[src/rtl/mem_access_unit_pkg.sv]
// Shared types for the data-memory load/store unit: size codes,
// FSM states and a size-to-byte-count helper.
package mem_access_pkg;

  localparam logic [1:0] SZ_BYTE = 2'b00;
  localparam logic [1:0] SZ_HALF = 2'b01;
  localparam logic [1:0] SZ_WORD = 2'b10;

  typedef enum logic [2:0] {
    IDLE,
    RD,
    RMW_RD,
    WR,
    RESP
  } state_e;

  function automatic logic [2:0] size_nbytes(logic [1:0] sz);
    logic [2:0] n;
    unique case (sz)
      SZ_BYTE: n = 3'd1;
      SZ_HALF: n = 3'd2;
      default: n = 3'd4;
    endcase
    return n;
  endfunction

endpackage

[src/rtl/mem_access_unit_if.sv]
// Bundles for the unit: request/response handshake (mau_req_if)
// and the word-wide data-memory port (mau_mem_if).
interface mau_req_if;
  logic        req_valid;
  logic        req_ready;
  logic        req_we;
  logic [1:0]  req_size;
  logic        req_signed;
  logic [31:0] req_addr;
  logic [31:0] req_wdata;
  logic        resp_valid;
  logic        resp_err;
  logic [31:0] resp_rdata;

  modport master (
    output req_valid, req_we, req_size, req_signed,
    output req_addr, req_wdata,
    input  req_ready, resp_valid, resp_err, resp_rdata
  );

  modport slave (
    input  req_valid, req_we, req_size, req_signed,
    input  req_addr, req_wdata,
    output req_ready, resp_valid, resp_err, resp_rdata
  );
endinterface

interface mau_mem_if;
  logic [31:0] mem_adr;
  logic [31:0] mem_wdata;
  logic        mem_rd;
  logic        mem_wr;
  logic [31:0] mem_rdata;

  modport master (
    output mem_adr, mem_wdata, mem_rd, mem_wr,
    input  mem_rdata
  );

  modport slave (
    input  mem_adr, mem_wdata, mem_rd, mem_wr,
    output mem_rdata
  );
endinterface

[src/rtl/mem_access_unit_lane_align.sv]
// Byte-lane datapath: load extract/extend and sub-word store merge.
// word_i is the word read at the request address (lane 0 = addr).
module mau_lane_align
  import mem_access_pkg::*;
(
  input  logic [31:0] word_i,
  input  logic [31:0] wdata_i,
  input  logic [1:0]  size_i,
  input  logic        signed_i,
  output logic [31:0] rdata_o,
  output logic [31:0] merged_o
);

  always_comb begin
    rdata_o  = word_i;
    merged_o = wdata_i;
    unique case (1'b1)
      (size_i == SZ_BYTE): begin
        rdata_o  = {{24{signed_i & word_i[7]}}, word_i[7:0]};
        merged_o = {word_i[31:8], wdata_i[7:0]};
      end
      (size_i == SZ_HALF): begin
        rdata_o  = {{16{signed_i & word_i[15]}}, word_i[15:0]};
        merged_o = {word_i[31:16], wdata_i[15:0]};
      end
      default: ;
    endcase
  end

endmodule

[src/rtl/mem_access_unit.sv]
// Load/store unit between the datapath and a word-write-only data
// memory. Ports: clk, rst, req (slave handshake), mem (master port).
module mem_access_unit
  import mem_access_pkg::*;
#(
  parameter int MEM_BYTES = 65536
) (
  input logic        clk,
  input logic        rst,
  mau_req_if.slave   req,
  mau_mem_if.master  mem
);

  state_e      state_q;
  logic        we_q;
  logic        signed_q;
  logic [1:0]  size_q;
  logic [31:0] wdata_q;
  logic        err_q;
  logic [31:0] rdata_q;
  logic [31:0] adr_q;
  logic [31:0] mwdata_q;

  logic [31:0] ld_data;
  logic [31:0] st_word;
  logic [32:0] end_addr;
  logic        bad;

  // 33-bit end address so addresses near 2^32 cannot wrap past the check
  assign end_addr = {1'b0, req.req_addr}
                  + {30'b0, size_nbytes(req.req_size)};

  always_comb begin
    bad = (end_addr > 33'(MEM_BYTES));
    unique case (req.req_size)
      SZ_BYTE: ;
      SZ_HALF: bad = bad | req.req_addr[0];
      SZ_WORD: bad = bad | (|req.req_addr[1:0]);
      default: bad = 1'b1;
    endcase
  end

  mau_lane_align u_align (
    .word_i   (mem.mem_rdata),
    .wdata_i  (wdata_q),
    .size_i   (size_q),
    .signed_i (signed_q),
    .rdata_o  (ld_data),
    .merged_o (st_word)
  );

  always_ff @(posedge clk) begin
    if (rst) begin
      state_q  <= IDLE;
      we_q     <= 1'b0;
      signed_q <= 1'b0;
      size_q   <= SZ_BYTE;
      wdata_q  <= '0;
      err_q    <= 1'b0;
      rdata_q  <= '0;
      adr_q    <= '0;
      mwdata_q <= '0;
    end else begin
      unique case (state_q)
        IDLE: begin
          if (req.req_valid) begin
            we_q     <= req.req_we;
            signed_q <= req.req_signed;
            size_q   <= req.req_size;
            wdata_q  <= req.req_wdata;
            adr_q    <= req.req_addr;
            err_q    <= bad;
            rdata_q  <= '0;
            if (bad) begin
              state_q <= RESP;
            end else if (!req.req_we) begin
              state_q <= RD;
            end else if (req.req_size == SZ_WORD) begin
              mwdata_q <= req.req_wdata;
              state_q  <= WR;
            end else begin
              state_q <= RMW_RD;
            end
          end
        end
        RD: begin
          rdata_q <= ld_data;
          state_q <= RESP;
        end
        RMW_RD: begin
          mwdata_q <= st_word;
          state_q  <= WR;
        end
        WR:      state_q <= RESP;
        RESP:    state_q <= IDLE;
        default: state_q <= IDLE;
      endcase
    end
  end

  assign req.req_ready  = (state_q == IDLE);
  assign req.resp_valid = (state_q == RESP);
  assign req.resp_err   = err_q;
  assign req.resp_rdata = rdata_q;

  assign mem.mem_adr   = adr_q;
  assign mem.mem_wdata = mwdata_q;
  // gated by rst so a write can never land on a reset edge
  assign mem.mem_rd = ((state_q == RD) || (state_q == RMW_RD)) && !rst;
  assign mem.mem_wr = (state_q == WR) && !rst;

  logic unused_we;
  assign unused_we = we_q;

endmodule

[src/flat_wrapper.sv]
// flat-port wrapper written by rule: the top's interface ports become plain ports
module mem_access_unit_flat import mem_access_pkg::*;
#(
  parameter int MEM_BYTES = 65536
)
  (clk, rst, req_req_valid, req_req_we, req_req_size, req_req_signed, req_req_addr, req_req_wdata, req_req_ready, req_resp_valid, req_resp_err, req_resp_rdata, mem_mem_adr, mem_mem_wdata, mem_mem_rd, mem_mem_wr, mem_mem_rdata);
  mau_req_if req_i ();
  mau_mem_if mem_i ();
  input logic clk;
  input logic rst;
  input wire logic [$bits(req_i.req_valid)-1:0] req_req_valid;
  input wire logic [$bits(req_i.req_we)-1:0] req_req_we;
  input wire logic [$bits(req_i.req_size)-1:0] req_req_size;
  input wire logic [$bits(req_i.req_signed)-1:0] req_req_signed;
  input wire logic [$bits(req_i.req_addr)-1:0] req_req_addr;
  input wire logic [$bits(req_i.req_wdata)-1:0] req_req_wdata;
  output wire logic [$bits(req_i.req_ready)-1:0] req_req_ready;
  output wire logic [$bits(req_i.resp_valid)-1:0] req_resp_valid;
  output wire logic [$bits(req_i.resp_err)-1:0] req_resp_err;
  output wire logic [$bits(req_i.resp_rdata)-1:0] req_resp_rdata;
  output wire logic [$bits(mem_i.mem_adr)-1:0] mem_mem_adr;
  output wire logic [$bits(mem_i.mem_wdata)-1:0] mem_mem_wdata;
  output wire logic [$bits(mem_i.mem_rd)-1:0] mem_mem_rd;
  output wire logic [$bits(mem_i.mem_wr)-1:0] mem_mem_wr;
  input wire logic [$bits(mem_i.mem_rdata)-1:0] mem_mem_rdata;
  assign req_i.req_valid = req_req_valid;
  assign req_i.req_we = req_req_we;
  assign req_i.req_size = req_req_size;
  assign req_i.req_signed = req_req_signed;
  assign req_i.req_addr = req_req_addr;
  assign req_i.req_wdata = req_req_wdata;
  assign req_req_ready = req_i.req_ready;
  assign req_resp_valid = req_i.resp_valid;
  assign req_resp_err = req_i.resp_err;
  assign req_resp_rdata = req_i.resp_rdata;
  assign mem_mem_adr = mem_i.mem_adr;
  assign mem_mem_wdata = mem_i.mem_wdata;
  assign mem_mem_rd = mem_i.mem_rd;
  assign mem_mem_wr = mem_i.mem_wr;
  assign mem_i.mem_rdata = mem_mem_rdata;
  mem_access_unit #(.MEM_BYTES(MEM_BYTES)) u_core (.clk(clk), .rst(rst), .req(req_i), .mem(mem_i));
endmodule
[config.mk]
export PLATFORM = ihp-sg13g2
export DESIGN_NAME = mem_access_unit_flat
export DESIGN_NICKNAME = d
export VERILOG_FILES = /design/src/rtl/mem_access_unit_pkg.sv /design/src/rtl/mem_access_unit_if.sv /design/src/rtl/mem_access_unit_lane_align.sv /design/src/rtl/mem_access_unit.sv /design/src/flat_wrapper.sv
export SDC_FILE = /design/constraint.sdc
export NUM_CORES = 1
export LEC_CHECK = 0
export BUFFER_PORTS_ARGS = -buffer_cell sg13g2_buf_2
export CORE_ASPECT_RATIO = 2
export CORE_MARGIN = 22
export CORE_UTILIZATION = 42
export CTS_BUF_LIST = sg13g2_buf_16
export DETAILED_ROUTE_END_ITERATION = 8
export PLACE_DENSITY = 0.65
export REMOVE_ABC_BUFFERS = 1
export SETUP_SLACK_MARGIN = 0.02
export SKIP_CTS_REPAIR_TIMING = 1
export SLEW_MARGIN = 25
export SYNTH_ARGS = -nofsm -noshare
export SYNTH_HDL_FRONTEND = slang
export SYNTH_SLANG_ARGS = --single-unit
[constraint.sdc]
create_clock -name clk -period 1.75 [get_ports clk]
set_input_delay 0.175 -clock clk [delete_from_list [all_inputs] [get_ports clk]]
set_output_delay 0.175 -clock clk [all_outputs]
set_load 0.03 [all_outputs]
==> flow_summary.yaml, run 1 <==
global_route:
  grt_usage_pct: 8.82
  antenna_found_initial: 0
  overflow: 0
  grt_max_degree: 17
  grt_pass1_vias: 6636
  grt_pass1_wl_mm: 47.5
worst_setup_path:
  arrival_ps: 1350
  endpoint_kind: "output port"
  worst_ep_required_time_ps: 1570
  path_max_fanout: 7
  cp-start-kind: "register"
  crit_type: "register to output port"
hold_path:
  hold_path_class: "input pin to register"
sta:
  period_minus_slack_ps: 1530
  fin_skew_ps: 8.44
  fin_crit_sh_pct: 87.4
  setup_viol: 0
  max_slew_margin_pct: 83.6
  hold_viol_final: 0
  drv_fanout: 1
  worst_pin_slew_ps: 412
  clock.fmax_ghz: 0.654
  rsz0062_at_grt: "no"
  finalSetupTns_ps: 0
  drv_slew: 0
  hold_slack_ps: 64.8
placed_design:
  place_congestion: 0.555
  port_buffers: 203
  placed_cell_area_um2: 15500
  dp_hpwl_mm: 24.9
outcome:
  violations: "max-fanout violations"
  status: "complete, but fails checks"
routing:
  drc: 0
  vias_per_cell: 5.32
  drt-total-wl_mm: 31.0
  firstDrtPassIters: 4
  drtIter0Drc: 315
  wl_per_cell_um: 26.2
  route.metal3.wl_mm: 13.5
  route.vias.total: 6303
  wl_metal4_mm: 1.08
  ant_nets: 0
  metal2_length_mm: 16.4
die:
  floorplan.die_area_um2: 48000
  core_area_um2: 29500
  die_x_um: 166
  nWellTaps: 0
  io_pins: 204
  initial_core_util_pct: 42.6
  row_count: 64
  die_h_um: 289
yosys:
  synth.most_common_cell: "nand2_1"
  synthTopCellsByArea: "dfrbpq_1, nand2_1, mux2_1, a21oi_1, nor2_1"
  ys_types: 30
  yosysTopAreaCellShare_pct: 52.7
  ys.flop_type: "dfrbpq_1"
  yosysSeqAreaShare_pct: 52.7
  synth.largest_area_cell: "dfrbpq_1"
  synth.avg_cell_area_um2: 16.6
  ys_ff_latch: 135
  yosysWarnings: 1
  syn_inst: 758
  synthTopCellsByCount: "nand2_1, dfrbpq_1, nor2_1"
  synth_area_um2: 12600
cts:
  cts-root-buf: "buf_16"
  clockBufferDepth: 3
  htree_levels: 5
  clock_sinks: 135
  insertion_delay_ps: 290
  cts_tree: "built"
  cts.clk_slew.worst_paths_ps: 20
  cts_made_buffers: 49
pwr:
  p_leak_nw: 855
  p_total_mw: 10.3
  ir_drop_v: 0.0101
  p_per_area_nw_per_um2: 577
cells_and_area:
  diodes: 0
  multiInputGateArea_um2: 5210
  areaGrowthSynthToFinish_pct: 41.7
  nNetsFinal: 1283
  final_area_um2: 17800
  fillers: 1582
  drive_above_1_share_pct: 23.2
  seqCellArea_um2: 6610
flow_run:
  cap_violations: 0
==> cell families (layout without fill, tap and decap cells) <==
family,after synthesis,after routing,synth area share (%)
and+or+nand+nor,334,334,21.4
buffers and inverters,82,375,5.84
other,1,135,0.0578
DFF,135,135,52.7
AOI/OAI and AO/OA,147,147,11.6
muxes,56,56,8.09
xor gates and xnor gates,3,3,0.347
==> cell usage in the layout (no fill, tap or decap), drive strengths merged <==
master  Yosys  final
a21o       17     17
nand2     159    159
dfrbpq    135    135
nand2b      1      1
a221oi      1      1
and3        2      2
nand3b      1      1
or2         1      1
tiehi       1    135
or3         1      1
mux2       56     56
inv        17     24
nor2       84     84
nand3       1      1
xnor2       1      1
a21oi      83     83
nor3       32     32
buf        65    351
and2        5      5
a22oi      34     34
o21ai      12     12
xor2        2      2
nand4       4      4
nor4        8      8
nor2b      35     35
==> critical path, cell delays in order, from the launching register on <==
cell,delay (ps)
dfrbpq_1,230
inv_1,90
nor3_2,240
buf_1,230
inv_1,60
a21oi_1,80
buf_2,140
==> per-stage QoR <==
stage	util, %	setup slack (ps)	instances
floorplan	-	-661	827
detailed placement	52.7	67.1	1129
global route	60.4	35.0	1185
finish	60.4	221	1185
global placement	52.7	112	1129
CTS	60.3	-38.3	1185
==> cell type report <==
class | count | share of cell area (%)
repair buffers | 302 | 14.8
clock buffers | 49 | 12.5
flip-flops and latches | 135 | 37.2
tie cells | 135 | 5.50
clock inverters | 7 | 0.214
inverters | 17 | 0.520
multi-input cells | 540 | 29.3
==> state kept, by name, summed over array words and instances, names as in the netlist <==
signal / count
u_core.wdata_q: 32
u_core.req.resp_err: 1
u_core.mem.mem_adr: 32
u_core.state_q: 3
u_core.size_q: 2
u_core.req.resp_rdata: 32
u_core.signed_q: 1
u_core.mem.mem_wdata: 32
==> power by group <==
| part | internal (mW) | total, mW | switching, mW |
|---|---|---|---|
| Combinational | 0.212 | 0.533 | 0.321 |
| Sequential | 4.29 | 4.32 | 0.0287 |
| Clock | 4.06 | 5.41 | 1.35 |
| Total | 8.56 | 10.3 | 1.70 |
==> final timing paths <==
kind	startpoint	endpoint	slack (ps)	depth (start not counted)
worst max-delay path	u_core.state_q[0]	mem_mem_rd	220	6
worst min-delay path	req_req_signed	u_core.signed_q	60	3
worst max register to register	u_core.state_q[2]	u_core.mem.mem_wdata[12]	260	6
worst min register to register	u_core.wdata_q[3]	u_core.wdata_q[3]	290	2
==> routing by layer <==
| metal | vias to the layer above | part of all wire, % | track usage, % |
|---|---|---|---|
| Metal4 | 0 | 3.5 | 0.121 |
| Metal3 | 142 | 44 | 13.5 |
| Metal1 | 3369 | - | - |
| Metal5 | - | 0 | 0 |
| Metal2 | 2792 | 53 | 22.8 |
No activity file was read; power rests on OpenSTA's default activity.
==> run 2, diff against run 1 <==
Settings changed: CORE_MARGIN 22 to not set, CTS_BUF_LIST sg13g2_buf_16 to not set.
==> run 2 against run 1 <==
Net effect: the run still ends with max-fanout violations unresolved; first-iteration DRC count up 10%; final cell count grew 5.9%; setup slack got worse by 150 ps; combinational power increased by 19%; via count is 3.6% higher; fmax is 9.0% lower; sequential share of layout area is 0.81 points lower; critical path depth is 4 higher; cell area increased by 2.2%; clock-buffer cell count unchanged; critical path type is now input pin to register.
==> flow_summary.yaml, run 2 (synthesis gave the netlist of run 1 again) <==
outcome:
  status: "complete, but fails checks"
  violations: "max-fanout violations"
worst_setup_path:
  rrSetupSlack_ps: 320
  crit_chain: "dlygate4sd3_1, buf_2, nor4_2, nand4_1, or2_2, nor4_2, a22oi_1, buf_4, buf_2, mux2_1"
  r2r_start: "u_core.state_q[2]"
  endpoint_kind: "register"
  arrival_ps: 1930
  cp-start-kind: "input pin"
  slowest_delay_ps: 360
  worst_ep_required_time_ps: 2000
  path_max_fanout: 8
  cp_slowest_cell: "dlygate4sd3_1"
  cp-startpoint: "req_req_addr[18]"
  crit_type: "input pin to register"
global_route:
  antenna_found_initial: 0
  grt_max_degree: 17
  grt_usage_pct: 9.08
  grt_pass1_wl_mm: 44.7
  overflow: 0
  grt_pass1_vias: 6512
cells_and_area:
  drive_above_1_share_pct: 21.7
  final_cell_mix: "buf_2, nand2_1, dfrbpq_1, tiehi, buf_1"
  areaGrowthSynthToFinish_pct: 44.9
  final_area_um2: 18200
  diodes: 0
  fin_cells: 1255
  fillers: 1555
  layout_commonest_cell: "buf_2"
  nNetsFinal: 1353
  fin_util_pct: 61.7
placed_design:
  place_congestion: 0.539
  dp_slack_ps: 38.6
  port_buffers: 203
  placed_cell_area_um2: 15500
  dp_hpwl_mm: 23.8
  dp_cells: 1129
sta:
  setup_viol: 0
  period_minus_slack_ps: 1680
  hold_viol_final: 0
  fin_skew_ps: 8.43
  rsz0062_at_grt: "no"
  drv_slew: 0
  drv_fanout: 1
  worst_slack_ps: 69.3
  finalSetupTns_ps: 0
  worst_pin_slew_ps: 434
  fin_crit_sh_pct: 96.0
  clock.fmax_ghz: 0.595
  max_slew_margin_pct: 82.7
cts:
  insertion_delay_ps: 370
  cts_made_buffers: 49
  clockBufferDepth: 3
  cts_tree: "built"
  clock_sinks: 135
  htree_levels: 5
  cts.clk_slew.worst_paths_ps: 20
  cts-root-buf: "buf_8"
routing:
  firstDrtPassIters: 4
  wl_per_cell_um: 24.6
  route.vias.total: 6527
  drc: 0
  vias_per_cell: 5.20
  drt-total-wl_mm: 30.9
  drtIter0Drc: 347
  ant_nets: 0
die:
  die_x_um: 157
  core_area_um2: 29500
  initial_core_util_pct: 42.6
  nWellTaps: 0
  io_pins: 204
  floorplan.die_area_um2: 44000
  die_h_um: 280
  row_count: 64
pwr:
  p_leak_nw: 833
  ir_drop_v: 0.00784
  p_per_area_nw_per_um2: 483
flow_run:
  cap_violations: 0
hold_path:
  hp-start: "req_req_addr[7]"
  hold_path_class: "input pin to register"
[run 2: final cells by class]
cell class	instances	area, µm²	area share (%)
Clock buffer	49	1500	8.27
Tie cell	135	980	5.38
Timing Repair Buffer	372	3750	20.6
Clock inverter	7	38.1	0.209
Multi-Input combinational cell	540	5210	28.7
Sequential cell	135	6610	36.3
Inverter	17	92.5	0.509
[run 2: layer usage]
layer	part of all wire (%)	track usage [%]	wire [µm]
Metal2	55	23.0	17100
Metal3	43	14.2	13300
Metal4	1.5	0	472
Metal5	0	0	0
[run 2: report_power, final]
part           total (mW)  switching, mW  internal [mW]
clock network        3.85           1.13           2.72
logic               0.632          0.340          0.292
registers            4.32         0.0293           4.29
total                8.79           1.50           7.30
[run 2: worst paths after layout]
kind | end | depth (start not counted)
min reg2reg | u_core.wdata_q[13] | 2
max | u_core.mem.mem_wdata[31] | 10
max reg2reg | u_core.wdata_q[31] | 6
min | u_core.mem.mem_adr[7] | 3
[run 2: critical path: cells and delay by family]
kind / cells / cell delay, ps
simple gates: 4 / 780
compound gates: 1 / 80
buf+inv: 4 / 720
mux: 1 / 160
[run 2: through the flow]
step	hold WS, ps	power [mW]
6_report	17.0	8.79
2_1_floorplan	228	4.60
4_1_cts	-44.9	8.73
3_5_place_dp	289	4.88
5_1_grt	2.69	9.07
3_3_place_gp	284	4.87
==> run 3, diff against run 2 <==
Clock period 1.75 ns to 1.8 ns, I/O delays scaled along.
==> run 3 against run 2 <==
Net effect: the flow still finishes with violations (max-fanout violations); first-iteration DRC count decreased by 4.0%; worst hold slack got worse by 11 ps; clock-buffer cell count unchanged; die area unchanged; clock skew increased by 0.94 ps; sequential share of layout area increased by 0.34 points; routed wire length increased by 1.7%; critical endpoint is now u_core.mem.mem_wdata[11].
==> flow_summary.yaml, run 3 (synthesis gave the netlist of run 1 again) <==
hold_path:
  hp-start: "req_req_signed"
  min_to: "u_core.signed_q"
  hold_depth: 3
  hold_path_class: "input pin to register"
placed_design:
  port_buffers: 203
  place_congestion: 0.539
  dp_slack_ps: 74.7
  dp_hpwl_mm: 23.9
  placed_cell_area_um2: 15500
  dp_cells: 1121
pwr:
  pwr-share-seq_pct: 49.1
  clockPowerShare_pct: 43.9
  p_comb_share_pct: 7.1
  p_total_mw: 8.55
  ir_drop_v: 0.00760
  p_leak_nw: 836
  p_int_mw: 7.08
  p_per_area_nw_per_um2: 474
  swShare_pct: 17.1
  switchingPower_mw: 1.47
sta:
  worst_pin_slew_ps: 404
  period_minus_slack_ps: 1750
  hold_viol_final: 0
  drv_fanout: 1
  setup_viol: 0
  drv_slew: 0
  fin_skew_ps: 9.37
  worst_slack_ps: 53.6
  rsz0062_at_grt: "no"
  fin_crit_sh_pct: 97.0
  clock.fmax_ghz: 0.573
  max_slew_margin_pct: 83.9
worst_setup_path:
  r2r_end: "u_core.wdata_q[19]"
  cp-start-kind: "input pin"
  r2r_start: "u_core.state_q[2]"
  cp_slowest_cell: "dlygate4sd3_1"
  worst_ep_required_time_ps: 2050
  rr_worst_depth: 7
  critPathTopFamily: "simple AND/OR/NAND/NOR gates"
  arrival_ps: 2000
  crit_type: "input pin to register"
  path_common_cell: "buf_2"
  crit_chain: "dlygate4sd3_1, buf_2, nor3_1, nand4_1, or2_2, nor4_2, a22oi_1, buf_4, buf_2, mux2_1"
  cp.depth: 10
  slowest_delay_ps: 370
  crit_buf_inv: 4
  endpoint_kind: "register"
  rrSetupSlack_ps: 250
  path_max_fanout: 8
cells_and_area:
  fin_cells: 1241
  diodes: 0
  final_cell_mix: "buf_2, nand2_1, dfrbpq_1, tiehi, nor2_1"
  areaGrowthSynthToFinish_pct: 43.5
  layout_commonest_cell: "buf_2"
  final_area_um2: 18000
  drive_above_1_share_pct: 22.5
  nNetsFinal: 1339
routing:
  drtIter0Drc: 333
  wl_per_cell_um: 25.3
  firstDrtPassIters: 4
  drt-total-wl_mm: 31.4
  ant_nets: 0
  route.vias.total: 6545
  drc: 0
  vias_per_cell: 5.27
cts:
  clock_sinks: 135
  insertion_delay_ps: 370
  htree_levels: 5
  cts_made_buffers: 49
  clockBufferDepth: 3
  cts_tree: "built"
  cts.clk_slew.worst_paths_ps: 20
  cts-root-buf: "buf_8"
die:
  io_pins: 204
  die_h_um: 280
  initial_core_util_pct: 42.6
  floorplan.die_area_um2: 44000
  nWellTaps: 0
  core_area_um2: 29500
  die_x_um: 157
  row_count: 64
global_route:
  grt_pass1_wl_mm: 44.9
  overflow: 0
  antenna_found_initial: 0
  grt_usage_pct: 9.15
  grt_pass1_vias: 6445
  grt_max_degree: 17
outcome:
  status: "complete, but fails checks"
  violations: "max-fanout violations"
flow_run:
  cap_violations: 0
## run 3: cell type report
| class | count | area (µm²) |
|---|---|---|
| clock buffers | 49 | 1500 |
| repair buffers | 358 | 3590 |
| tie cells | 135 | 980 |
| flip-flops and latches | 135 | 6610 |
| clock inverters | 7 | 38.1 |
| fillers | 1561 | 11500 |
| inverters | 17 | 92.5 |
| multi-input cells | 540 | 5210 |
## run 3: power by group through the flow
stage          logic [mW]  clock network (mW)  registers [mW]
3_5_place_dp        0.513                   0            4.23
5_1_grt             0.665                3.94            4.20
3_3_place_gp        0.512                   0            4.23
4_1_cts             0.516                3.79            4.20
2_1_floorplan       0.212                   0            4.26
6_report            0.603                3.75            4.20
## run 3: how the worst max path moves through the flow
stage | start | to | slack, ps
2_1_floorplan | u_core.state_q[0] | u_core.req.resp_rdata[0] | -610
3_3_place_gp | req_req_addr[23] | u_core.mem.mem_wdata[13] | 80
3_5_place_dp | req_req_addr[23] | u_core.mem.mem_wdata[11] | 70
4_1_cts | u_core.state_q[2] | mem_mem_rd | -10
5_1_grt | req_req_addr[31] | u_core.mem.mem_wdata[11] | 20
6_report | req_req_addr[27] | u_core.mem.mem_wdata[11] | 50
## run 3: per-layer routing
metal / wire length (µm) / share of wire, % / vias up / global-route usage (%)
Metal2: 17200 / 55 / 2958 / 23.1
Metal1: - / - / 3474 / -
Metal3: 13600 / 43 / 113 / 14.3
Metal5: 0 / 0 / - / 0
Metal4: 619 / 2.0 / 0 / 0
## run 3: through the flow
stage	TNS, ps	util [%]	hold WS [ps]
floorplan	-29410	-	233
global placement	0	52.4	285
detailed placement	0	52.4	290
CTS	-13.1	57.6	-30.4
global route	0	61.1	1.43
finish	0	61.1	5.59
## run 3: worst register-to-register path, stage by stage (launching register included)
cell and delay, ps:
dfrbpq_1 230, nor2_1 220, and2_1 170, buf_1 190, buf_1 200, buf_1 220, nand2_1 110, a21oi_1 80
